[src/rtl/rgmii_pkg.sv]
// Shared types and default timing constants for the RGMII speed controller.
package rgmii_pkg;

    // Default debounce, drain, reset and settle lengths, in clk_i cycles.
    localparam int unsigned STABLE_CYCLES_DEF = 16;
    localparam int unsigned DRAIN_TIMEOUT_DEF = 4096;
    localparam int unsigned RST_CYCLES_DEF    = 8;
    localparam int unsigned SETTLE_CYCLES_DEF = 8;

    typedef enum logic [2:0] {
        StLinkDown,
        StActive,
        StDrain,
        StReset,
        StSettle
    } rgmii_state_e;

    // Largest of three values; sizes the shared phase counter.
    function automatic int unsigned max3(input int unsigned a, input int unsigned b,
                                         input int unsigned c);
        int unsigned m;
        m = (a > b) ? a : b;
        return (m > c) ? m : c;
    endfunction

endpackage

[src/rtl/rgmii_status_debounce.sv]
// Debounces the 2-bit PHY status {link_up, speed_1000m}. The count restarts at 1 on any
// change and saturates at STABLE_CYCLES; stable_o is high while the count is saturated.
module rgmii_status_debounce
    import rgmii_pkg::*;
#(
    parameter int unsigned STABLE_CYCLES = STABLE_CYCLES_DEF
) (
    input  logic       clk_i,
    input  logic       rst_i,
    input  logic [1:0] data_i,
    output logic       stable_o,
    output logic [1:0] value_o
);

    localparam int unsigned CntW = $clog2(STABLE_CYCLES + 1);

    logic [1:0]      prev_q;
    logic [CntW-1:0] cnt_q, cnt_d;

    // Count consecutive cycles with unchanged status, saturating at the threshold.
    always_comb begin
        cnt_d = cnt_q;
        if (data_i != prev_q) begin
            cnt_d = CntW'(1);
        end else if (cnt_q != CntW'(STABLE_CYCLES)) begin
            cnt_d = cnt_q + 1'b1;
        end
    end

    // Status history and counter registers.
    always_ff @(posedge clk_i or posedge rst_i) begin
        if (rst_i) begin
            prev_q <= 2'b00;
            cnt_q  <= '0;
        end else begin
            prev_q <= data_i;
            cnt_q  <= cnt_d;
        end
    end

    assign stable_o = (cnt_q == CntW'(STABLE_CYCLES));
    assign value_o  = prev_q;

endmodule

[src/rtl/rgmii_speed_ctrl.sv]
// RGMII speed-change controller: waits for a debounced link/speed status, drains traffic,
// pulses the datapath reset, lets clocks settle, then re-enables traffic.
module rgmii_speed_ctrl
    import rgmii_pkg::*;
#(
    parameter int unsigned STABLE_CYCLES = STABLE_CYCLES_DEF,
    parameter int unsigned DRAIN_TIMEOUT = DRAIN_TIMEOUT_DEF,
    parameter int unsigned RST_CYCLES    = RST_CYCLES_DEF,
    parameter int unsigned SETTLE_CYCLES = SETTLE_CYCLES_DEF
) (
    input  logic clk_i,
    input  logic rst_i,
    input  logic link_up_i,
    input  logic speed_1000m_i,
    input  logic tx_busy_i,
    input  logic rx_busy_i,
    output logic sel_1000m_o,
    output logic dp_rst_o,
    output logic tx_hold_o,
    output logic change_done_o,
    output logic drain_timeout_o
);

    localparam int unsigned PhaseMax = max3(DRAIN_TIMEOUT, RST_CYCLES, SETTLE_CYCLES);
    localparam int unsigned PhaseW   = $clog2(PhaseMax + 1);

    rgmii_state_e      state_q, state_d;
    logic [PhaseW-1:0] phase_q, phase_d;
    logic              drain_to;

    logic              deb_stable;
    logic [1:0]        deb_value;
    logic              deb_link;
    logic              deb_speed;

    logic              sel_d, dp_rst_d, tx_hold_d, change_done_d, drain_timeout_d;

    rgmii_status_debounce #(
        .STABLE_CYCLES(STABLE_CYCLES)
    ) u_debounce (
        .clk_i   (clk_i),
        .rst_i   (rst_i),
        .data_i  ({link_up_i, speed_1000m_i}),
        .stable_o(deb_stable),
        .value_o (deb_value)
    );

    assign deb_link  = deb_value[1];
    assign deb_speed = deb_value[0];

    // State and phase counter registers.
    always_ff @(posedge clk_i or posedge rst_i) begin
        if (rst_i) begin
            state_q <= StLinkDown;
            phase_q <= '0;
        end else begin
            state_q <= state_d;
            phase_q <= phase_d;
        end
    end

    // Next-state decode; a raw link drop overrides everything outside LINK_DOWN.
    always_comb begin
        state_d  = state_q;
        drain_to = 1'b0;
        if (state_q != StLinkDown && !link_up_i) begin
            state_d = StLinkDown;
        end else begin
            unique case (state_q)
                StLinkDown: begin
                    if (deb_stable && deb_link) state_d = StReset;
                end
                StActive: begin
                    if (deb_stable && deb_link && (deb_speed != sel_1000m_o)) state_d = StDrain;
                end
                StDrain: begin
                    // Idle wins over a coincident timeout, so no pulse in that case.
                    if (!tx_busy_i && !rx_busy_i) begin
                        state_d = StReset;
                    end else if (phase_q == PhaseW'(DRAIN_TIMEOUT - 1)) begin
                        state_d  = StReset;
                        drain_to = 1'b1;
                    end
                end
                StReset: begin
                    if (phase_q == PhaseW'(RST_CYCLES - 1)) state_d = StSettle;
                end
                StSettle: begin
                    if (phase_q == PhaseW'(SETTLE_CYCLES - 1)) state_d = StActive;
                end
                default: state_d = StLinkDown;
            endcase
        end
    end

    // Phase counter clears on every state change and only runs in timed states.
    always_comb begin
        phase_d = '0;
        if (state_d == state_q &&
            (state_q == StDrain || state_q == StReset || state_q == StSettle)) begin
            phase_d = phase_q + 1'b1;
        end
    end

    // Outputs decoded from the next state so they switch with the state register.
    always_comb begin
        dp_rst_d        = (state_d == StLinkDown) || (state_d == StReset);
        tx_hold_d       = (state_d != StActive);
        change_done_d   = (state_d == StActive) && (state_q != StActive);
        drain_timeout_d = drain_to;
        sel_d           = sel_1000m_o;
        // Speed select moves only while the datapath is entering reset.
        if (state_d == StReset && state_q != StReset) sel_d = deb_speed;
    end

    // Output registers.
    always_ff @(posedge clk_i or posedge rst_i) begin
        if (rst_i) begin
            sel_1000m_o     <= 1'b0;
            dp_rst_o        <= 1'b1;
            tx_hold_o       <= 1'b1;
            change_done_o   <= 1'b0;
            drain_timeout_o <= 1'b0;
        end else begin
            sel_1000m_o     <= sel_d;
            dp_rst_o        <= dp_rst_d;
            tx_hold_o       <= tx_hold_d;
            change_done_o   <= change_done_d;
            drain_timeout_o <= drain_timeout_d;
        end
    end

endmodule

[config.mk]
export PLATFORM = asap7
export DESIGN_NAME = rgmii_speed_ctrl
export DESIGN_NICKNAME = d
export VERILOG_FILES = /design/src/rtl/rgmii_pkg.sv /design/src/rtl/rgmii_status_debounce.sv /design/src/rtl/rgmii_speed_ctrl.sv
export SDC_FILE = /design/constraint.sdc
export NUM_CORES = 1
export LEC_CHECK = 0
export ABC_AREA = 1
export BUFFER_PORTS_ARGS = -buffer_cell BUFx2_ASAP7_75t_R
export CAP_MARGIN = 20
export CORE_MARGIN = 1.2
export CORE_UTILIZATION = 55
export CORNER = TC
export DETAILED_ROUTE_END_ITERATION = 10
export GPL_ROUTABILITY_DRIVEN = 0
export PLACE_DENSITY = 0.81
export SLEW_MARGIN = 10
export SYNTH_ARGS = -nofsm -noshare
export SYNTH_HDL_FRONTEND = slang
export SYNTH_SLANG_ARGS = --single-unit
[constraint.sdc]
# times in ps, capacitances in fF
create_clock -name clk_i -period 370 [get_ports clk_i]
set_input_delay 18.5 -clock clk_i [delete_from_list [all_inputs] [get_ports clk_i]]
set_output_delay 18.5 -clock clk_i [all_outputs]
set_load 1 [all_outputs]
==> results of run 1 <==
[area by class of cell]
type	instances	area, sq um
fill	251	17.61
tap	52	1.516
inverter	36	1.604
clock buffer	4	0.3937
tie	28	1.225
multi-input combinational	120	16.29
timing repair buffer	19	1.545
sequential	28	10.61
[sequential cells by signal, indices dropped and copies added, names as in the netlist]
register	count
phase_q	13
u_debounce.value_o	2
u_debounce.cnt_q	5
drain_timeout_o	1
state_q	3
tx_hold_o	1
change_done_o	1
sel_1000m_o	1
dp_rst_o	1
[kinds of logic after synthesis]
family / Yosys count
compound gates: 27
flops: 28
simple gates: 81
other cells: 1
xor+xnor: 12
buf+inv: 39
[cell usage in the layout, fill, tap and decap left out, types with 9 or more instances in the layout]
cell type    instances
BUFx2               19
NOR3x2              10
DFFASRHQNx1         28
INVx1               34
NAND2x1             11
AOI21x1              9
NAND2x2              9
TIEHIx1             28
NOR2x1              16
OAI21x1             11
[cells in the mapped netlist, drive strengths merged, types with 5 or more instances]
cell and instances:
INV 36, DFFASRHQN 28, NAND2 20, NOR2 20, NOR3 17, OAI21 11
AOI21 9, AND3 8, XOR2 7, NAND3 6, AND2 5, XNOR2 5
[final timing paths]
path / endpoint / slack [ps]
max in group asynchronous: dp_rst_o$_DFF_PP1_ / 313
min: u_debounce.value_o[1]$_DFF_PP0_ / 4
max: phase_q[1]$_DFF_PP0_ / 42
max reg2reg: phase_q[1]$_DFF_PP0_ / 42
min reg2reg: u_debounce.cnt_q[2]$_DFFE_PP0P_ / 80
min in group asynchronous: state_q[1]$_DFF_PP0_ / 8
[metrics by stage]
step	std cells	worst slack, ps	hold slack (ps)	utilization
2_1_floorplan	215	55.80	8.124	-
3_3_place_gp	277	48.12	25.86	0.6369
3_5_place_dp	277	44.39	26.22	0.6369
4_1_cts	287	44.48	4.619	0.6533
5_1_grt	287	30.53	1.894	0.6533
6_report	287	42.09	4.269	0.6533
[worst max-delay path, stage by stage (launching register included)]
cell and delay, ps:
DFFASRHQNx1 83, NOR2x2 29, NAND2x2 24, NOR2x1 21, AND2x4 29, NAND2x2 18
NAND2x2 14, NAND3x2 17, AOI21x1 17, BUFx6f 34, NOR3x1 17
[power breakdown]
part / switching, uW / leakage (uW) / internal [uW] / total [uW]
registers: 8.91 / 0.00424 / 68.7 / 77.6
clock network: 27.3 / 0.000443 / 17.5 / 44.8
logic: 77.6 / 0.0185 / 34.3 / 112
total: 114 / 0.0231 / 121 / 234
[per-layer routing]
layer | GRT usage | up-vias
M7 | 0 | -
M6 | 0 | 0
M5 | 0.01304 | 0
M4 | 0.01387 | 8
M3 | 0.1332 | 56
M2 | 0.1302 | 909
M1 | - | 641
==> results.toml, run 1 <==
[outcome]
status = "finished clean"

[global_routing]
overflow = 0
grt_pass1_vias = 1650
grt_util_all_layers = 0.06041
grt_pass1_wl_um = 719
grt_start_max_net_pins = 29

[pwr]
p_leak_uw = 0.02314
vdd_drop_max_mv = 2.185
p_per_area_nw_per_um2 = 7062
power_uw = 234.3

[placement]
portBuffers = 10
dp_hpwl_um = 328.2
placed_area_sq_um = 32.35

[synth]
synthesis.area_sq_um = 29.15
yosys_warnings = 1
synthFlopType = "DFFASRHQNx1"
synthXorXnorAreaFrac = 0.06603
synth-adder-area-share = 0
synth_cells = 188
async_reset_ff_frac = 1.000
ys_top_cells_by_area = "DFFASRHQNx1, NOR3x2, INVx1, NOR2x1, NAND2x2"
synth_cell_types = 28
synth_top_area_share = 0.3642
synthSimpleGateAreaFrac = 0.3887
synth-seq-area-share = 0.3642
yosysTopAreaCell = "DFFASRHQNx1"
synth_comb_area_leader = "simple AND/OR/NAND/NOR gates"
synth_compound_area_frac = 0.1041
synth-seq-cells = 28
postSynthAreaPerCell_sq_um = 0.1550

[floorplanning]
ioPinCount = 11
dieArea_sq_um = 93.68
start_util = 0.5738
dieWidth_um = 9.679
fp-row-count = 26
core_area_sq_um = 50.80
die_h_um = 9.679

[clock_network]
cts_resized = 0
cts.sinks = 28
insertion_delay_ps = 53
cts_buffers = 3
cts_tree = "built"
clk_pin_slew_worst_paths_ps = 48
htree_num_levels = 1
cts_root_buf = "BUFx2"
clockBufferDepth = 2
cts_hold_buffers = 6
post-cts-setup-buffer-count = 0

[sta]
period_minus_slack_ps = 327.9
drv_slew = 0
clock_skew_ps = 5.475
max_slew_margin = 0.7314
rsz0062_at_grt = "false"
finalSetupViolCount = 0
worst_pin_slew_ps = 85.97
max_freq_mhz = 3050
finalHoldViolations = 0
setup_tns_ps = 0
fin_crit_sh = 0.8862

[flow_run]
cap_violations = 0

[detailed_routing]
drc_errors = 0
drt_iter0_drc = 18
drt-m2-wl_um = 164
dr.pass1.iters = 3
antenna_left = 0
drt-total-wl_um = 418
wl_m4_um = 26
highest_layer = "M5"
dr_wl_m3_um = 220
wire_per_inst_um = 1.456
post_drt_via_cell_ratio = 5.624
vias = 1614

[worst_setup_path]
crit_start = "phase_q[0]$_DFF_PP0_"
start_kind = "flop"
cp.required_ps = 408
arrival_ps = 366
endpoint_kind = "flop"
cp_max_fo = 13
crit_type = "flop to flop"
reg2reg_from = "phase_q[0]$_DFF_PP0_"
r2r_cells = 10

[finish]
drive_above_1_share = 0.3064
diodes = 0
fin_nets = 242
design_area_sq_um = 33.18
synthToLayoutAreaGrowth_pct = 13.86

[hold_path]
hold-path-cell-count = 3
min-delay-start = "link_up_i"
hold_class = "primary input to flop"
No activity file was read; power rests on OpenSTA's default activity.
==> run 2, diff against run 1 <==
Settings changed: ABC_AREA 1 to default, GPL_TIMING_DRIVEN from default to 0.
==> run 2 against run 1 <==
Largest cell class unchanged. First-iteration DRC count grew 89%. Setup slack lost 14 ps. Register-to-register slack lost 14 ps. Die area shrank 14%. Worst hold slack gained 1.1 ps. Sequential power shrank 23%. Critical endpoint is now phase_q[3]$_DFF_PP0_.
==> results.toml, run 2 <==
[finish]
final_cell_mix = "DFFASRHQNx1, TIEHIx1, BUFx2"
fin_nets = 217
reg.largest.list = "phase_q x13, u_debounce.cnt_q x5, state_q x3"
fill_cells = 205
largest_reg_flops = 13
largest_register = "phase_q"
drive_above_1_share = 0.3762
fin_util = 0.6939
diodes = 0
synthToLayoutAreaGrowth_pct = 18.03

[worst_setup_path]
start_kind = "flop"
critPathBufInv = 4
critPathMaxStageDelay_ps = 82
crit_type = "flop to flop"
endpoint_kind = "flop"
arrival_ps = 377
crit_slowest_cell = "DFFASRHQNx1"
cp_max_fo = 10
crit_path_frequent_cell = "BUFx3"
cpLargestDelayFamily = "simple AND/OR/NAND/NOR gates"
cp.required_ps = 406
crit_chain = "INVx1 -> OR5x1 -> BUFx3 -> OAI22x1 -> OA21x2 -> BUFx3 -> OR2x2 -> BUFx6f -> AND4x2"

[synth]
synth_comb_area_leader = "simple AND/OR/NAND/NOR gates"
synth_compound_area_frac = 0.09963
synthTopCellsByCount = "DFFASRHQNx1, INVx1, AND4x2"
synth_most_common_cell = "DFFASRHQNx1"
synthesis.area_sq_um = 23.85
synthFlopType = "DFFASRHQNx1"
synth_cells = 160
synth-adder-area-share = 0
yosysTopAreaCell = "DFFASRHQNx1"
postSynthAreaPerCell_sq_um = 0.1491
synth_top_area_share = 0.4450
synth-seq-cells = 28
ys_top_cells_by_area = "DFFASRHQNx1, AND4x2, XOR2x2, INVx1, XNOR2x2"
synthXorXnorAreaFrac = 0.08741
synth-seq-area-share = 0.4450
yosys_warnings = 1
synth_cell_types = 30
async_reset_ff_frac = 1.000
synthSimpleGateAreaFrac = 0.2897

[clock_network]
htree_num_levels = 1
cts_root_buf = "BUFx2"
cts_hold_buffers = 9
clockBufferDepth = 2
cts_buffers = 3
cts_resized = 0
insertion_delay_ps = 52
clk_pin_slew_worst_paths_ps = 45
cts_tree = "built"
cts.sinks = 28
post-cts-setup-buffer-count = 0

[floorplanning]
die_h_um = 8.985
start_util = 0.5879
core_area_sq_um = 40.58
fp-row-count = 23
dieWidth_um = 8.985
dieArea_sq_um = 80.73
ioPinCount = 11

[pwr]
p_per_area_nw_per_um2 = 4363
intPower_uw = 83.23
comb_power_share = 0.159
vdd_drop_max_mv = 1.762
p_switching_uw = 39.58
switching_share = 0.3222
power_uw = 122.8
p_seq_frac = 0.487
clkPwrFrac = 0.354
p_leak_uw = 0.02273

[global_routing]
grt_start_max_net_pins = 29
grt_util_all_layers = 0.06373
overflow = 0
grt_pass1_vias = 1533
grt_pass1_wl_um = 660

[detailed_routing]
vias = 1616
drt-total-wl_um = 397
drt_iter0_drc = 34
antenna_left = 0
dr_wl_m3_um = 210
wire_per_inst_um = 1.551
wl_m4_um = 32
dr.pass1.iters = 2
drc_errors = 0
post_drt_via_cell_ratio = 6.313
drt-m2-wl_um = 146

[sta]
clock_skew_ps = 4.820
max_freq_mhz = 2926
setup_tns_ps = 0
finalHoldViolations = 0
rsz0062_at_grt = "false"
worst_slack_ps = 28.18
worst_pin_slew_ps = 244.8
drv_slew = 0
max_slew_margin = 0.2350
fin_crit_sh = 0.9238
finalSetupViolCount = 0
period_minus_slack_ps = 341.8

[outcome]
status = "finished clean"

[placement]
portBuffers = 10
dp_hpwl_um = 299.7
pre_cts_ws_ps = 37.32

[flow_run]
cap_violations = 0

[hold_path]
hold_class = "primary input to flop"
==> run 2: worst paths after layout <==
check                                                  end  slack (ps)  cells after the start                            start
max                                   phase_q[3]$_DFF_PP0_          28                      9  u_debounce.cnt_q[0]$_DFFE_PP0P_
min                        u_debounce.value_o[1]$_DFF_PP0_           5                      3                        link_up_i
max reg2reg                           phase_q[3]$_DFF_PP0_          28                      9  u_debounce.cnt_q[0]$_DFFE_PP0P_
min reg2reg                        sel_1000m_o$_DFFE_PP0P_          63                      1          sel_1000m_o$_DFFE_PP0P_
max in group asynchronous               dp_rst_o$_DFF_PP1_         254                      2                            rst_i
min in group asynchronous  u_debounce.cnt_q[3]$_DFFE_PP0P_          20                      2                            rst_i
==> run 2: cells by family (layout without fill, tap and decap cells) <==
group | Yosys count | after routing
simple gates | 70 | 70
flops | 28 | 28
buf+inv | 27 | 50
compound gates | 21 | 21
xor+xnor | 13 | 13
other cells | 1 | 28
==> run 2: tightest hold or removal path, delay by kind of cell <==
family | cells | cell delay, ps
buf+inv | 3 | 61
==> run 2: final cells by class <==
type                       count  area (sq um)  area share
tap                           46         1.341     0.04764
sequential                    28         10.61      0.3770
inverter                      19        0.8311     0.02952
tie                           28         1.225     0.04350
multi-input combinational    104         11.37      0.4039
clock buffer                   4        0.3937     0.01398
timing repair buffer          19         1.385     0.04920
buffer                         8        0.9914     0.03521
==> run 2: through the flow <==
step                cells  instance area [sq um]  hold slack (ps)
finish                256                  28.15            5.326
global route          256                  28.15            4.034
CTS                   256                  28.15            4.126
detailed placement    243                  27.10            26.69
global placement      243                  27.10            26.33
floorplan             187                  25.03            8.124
==> run 2: power by group through the flow <==
stage          clock network, uW  logic, uW  registers, uW
3_5_place_dp                   0       17.9           62.0
3_3_place_gp                   0       17.5           61.9
6_report                    43.5       19.6           59.8
5_1_grt                     46.7       20.7           60.0
2_1_floorplan                  0       14.5           61.6
4_1_cts                     43.9       19.3           59.8
==> run 2: layer usage <==
metal | track usage | part of all wire | up-vias
M4 | 0.01199 | 0.081 | 9
M7 | 0 | 0 | -
M3 | 0.1389 | 0.53 | 84
M5 | 0.01738 | 0.018 | 0
M1 | - | - | 622
M2 | 0.1387 | 0.37 | 901
M6 | 0 | 0 | 0
==> run 3, diff against run 2 <==
Settings changed: MAX_ROUTING_LAYER from default to M5, RECOVER_POWER from default to 50.
==> run 3 against run 2 <==
Combinational power about the same. Non-clock buffer count unchanged. Global-route usage up 1.9 points. Die area unchanged. Clock skew up 0.075 ps. Routed wire length unchanged. Critical endpoint unchanged. Largest cell class unchanged. Highest routed layer unchanged.
==> results.toml, run 3 (same netlist as run 2, synthesis figures left out) <==
[finish]
final_cell_mix = "DFFASRHQNx1, TIEHIx1, BUFx2"
drive_above_1_share = 0.3762
seq_area_sq_um = 10.61
diodes = 0
synthToLayoutAreaGrowth_pct = 18.03
largest_register = "phase_q"
fill_cells = 205
multi_input_area_sq_um = 11.37
reg.largest.list = "phase_q x13, u_debounce.cnt_q x5, state_q x3"
fin_nets = 217
largest_reg_flops = 13

[clock_network]
cts_tree = "built"
clockBufferDepth = 2
post-cts-setup-buffer-count = 0
cts.sinks = 28
cts_resized = 0
cts_root_buf = "BUFx2"
cts_hold_buffers = 9
insertion_delay_ps = 51
cts_buffers = 3
clk_pin_slew_worst_paths_ps = 45
htree_num_levels = 1

[floorplanning]
fp-row-count = 23
dieArea_sq_um = 80.73
core_area_sq_um = 40.58
ioPinCount = 11
die_h_um = 8.985
dieWidth_um = 8.985
start_util = 0.5879

[placement]
portBuffers = 10
pre_cts_ws_ps = 37.26
dp_hpwl_um = 299.7

[worst_setup_path]
cp_max_fo = 10
crit_type = "flop to flop"
cp.required_ps = 405
arrival_ps = 379
endpoint_kind = "flop"
start_kind = "flop"

[sta]
finalSetupViolCount = 0
max_freq_mhz = 2912
rsz0062_at_grt = "false"
fin_crit_sh = 0.9281
max_slew_margin = 0.2354
drv_slew = 0
setup_tns_ps = 0
period_minus_slack_ps = 343.4
worst_slack_ps = 26.59
clock_skew_ps = 4.896
worst_pin_slew_ps = 244.7
finalHoldViolations = 0

[pwr]
vdd_drop_max_mv = 1.766
p_per_area_nw_per_um2 = 4363
power_uw = 122.8
p_leak_uw = 0.02273

[detailed_routing]
drt-total-wl_um = 397
vias = 1620
dr.pass1.iters = 2
drt_iter0_drc = 42
antenna_left = 0
drc_errors = 0
wire_per_inst_um = 1.551
post_drt_via_cell_ratio = 6.328

[global_routing]
grt_start_max_net_pins = 29
overflow = 0
grt_pass1_wl_um = 662
grt_pass1_vias = 1524
grt_util_all_layers = 0.08318

[flow_run]
cap_violations = 0

[hold_path]
hold_class = "primary input to flop"

[outcome]
status = "finished clean"
## run 3: cell counts in the layout (fill, tap and decap cells not counted)
No cell type changed its count.
## run 3: through the flow
| step | instance area [sq um] | instances | hold slack, ps | utilization |
|---|---|---|---|---|
| 2_1_floorplan | 25.03 | 187 | 8.124 | - |
| 3_3_place_gp | 27.10 | 243 | 26.34 | 0.6680 |
| 3_5_place_dp | 27.10 | 243 | 26.69 | 0.6680 |
| 4_1_cts | 28.15 | 256 | 4.119 | 0.6939 |
| 5_1_grt | 28.15 | 256 | 4.024 | 0.6939 |
| 6_report | 28.15 | 256 | 5.819 | 0.6939 |
## run 3: layout make-up
cell class	instances	share of cell area
Clock buffer	4	0.01398
Buffer	8	0.03521
Tie cell	28	0.04350
Timing Repair Buffer	19	0.04920
Multi-Input combinational cell	104	0.4039
Tap cell	46	0.04764
Sequential cell	28	0.3770
Inverter	19	0.02952
## run 3: final timing paths
path	endpoint	depth (start not counted)	slack, ps	startpoint
max	phase_q[3]$_DFF_PP0_	9	27	u_debounce.cnt_q[0]$_DFFE_PP0P_
min	u_debounce.value_o[1]$_DFF_PP0_	3	6	link_up_i
max reg2reg	phase_q[3]$_DFF_PP0_	9	27	u_debounce.cnt_q[0]$_DFFE_PP0P_
min reg2reg	sel_1000m_o$_DFFE_PP0P_	1	63	sel_1000m_o$_DFFE_PP0P_
max in group asynchronous	dp_rst_o$_DFF_PP1_	2	254	rst_i
min in group asynchronous	u_debounce.cnt_q[3]$_DFFE_PP0P_	2	20	rst_i
## run 3: power breakdown
group / internal, uW / total (uW) / switching [uW]
clock: 17.5 / 43.5 / 25.9
sequential: 57.2 / 59.8 / 2.58
combinational: 8.48 / 19.6 / 11.1
## run 3: worst max-delay path, stage by stage (launching register included)
cell and delay, ps:
DFFASRHQNx1 83, INVx1 21, OR5x1 50, BUFx3 26, OAI22x1 18, OA21x2 25
BUFx3 19, OR2x2 24, BUFx6f 22, AND4x2 36
## run 3: per-layer routing
layer | GRT usage | wire length (um) | vias up
M1 | - | - | 622
M2 | 0.1387 | 146 | 906
M3 | 0.1405 | 213 | 82
M4 | 0.01199 | 30 | 10
M5 | 0.01521 | 6 | 0
M6 | - | 0 | 0
M7 | - | 0 | -
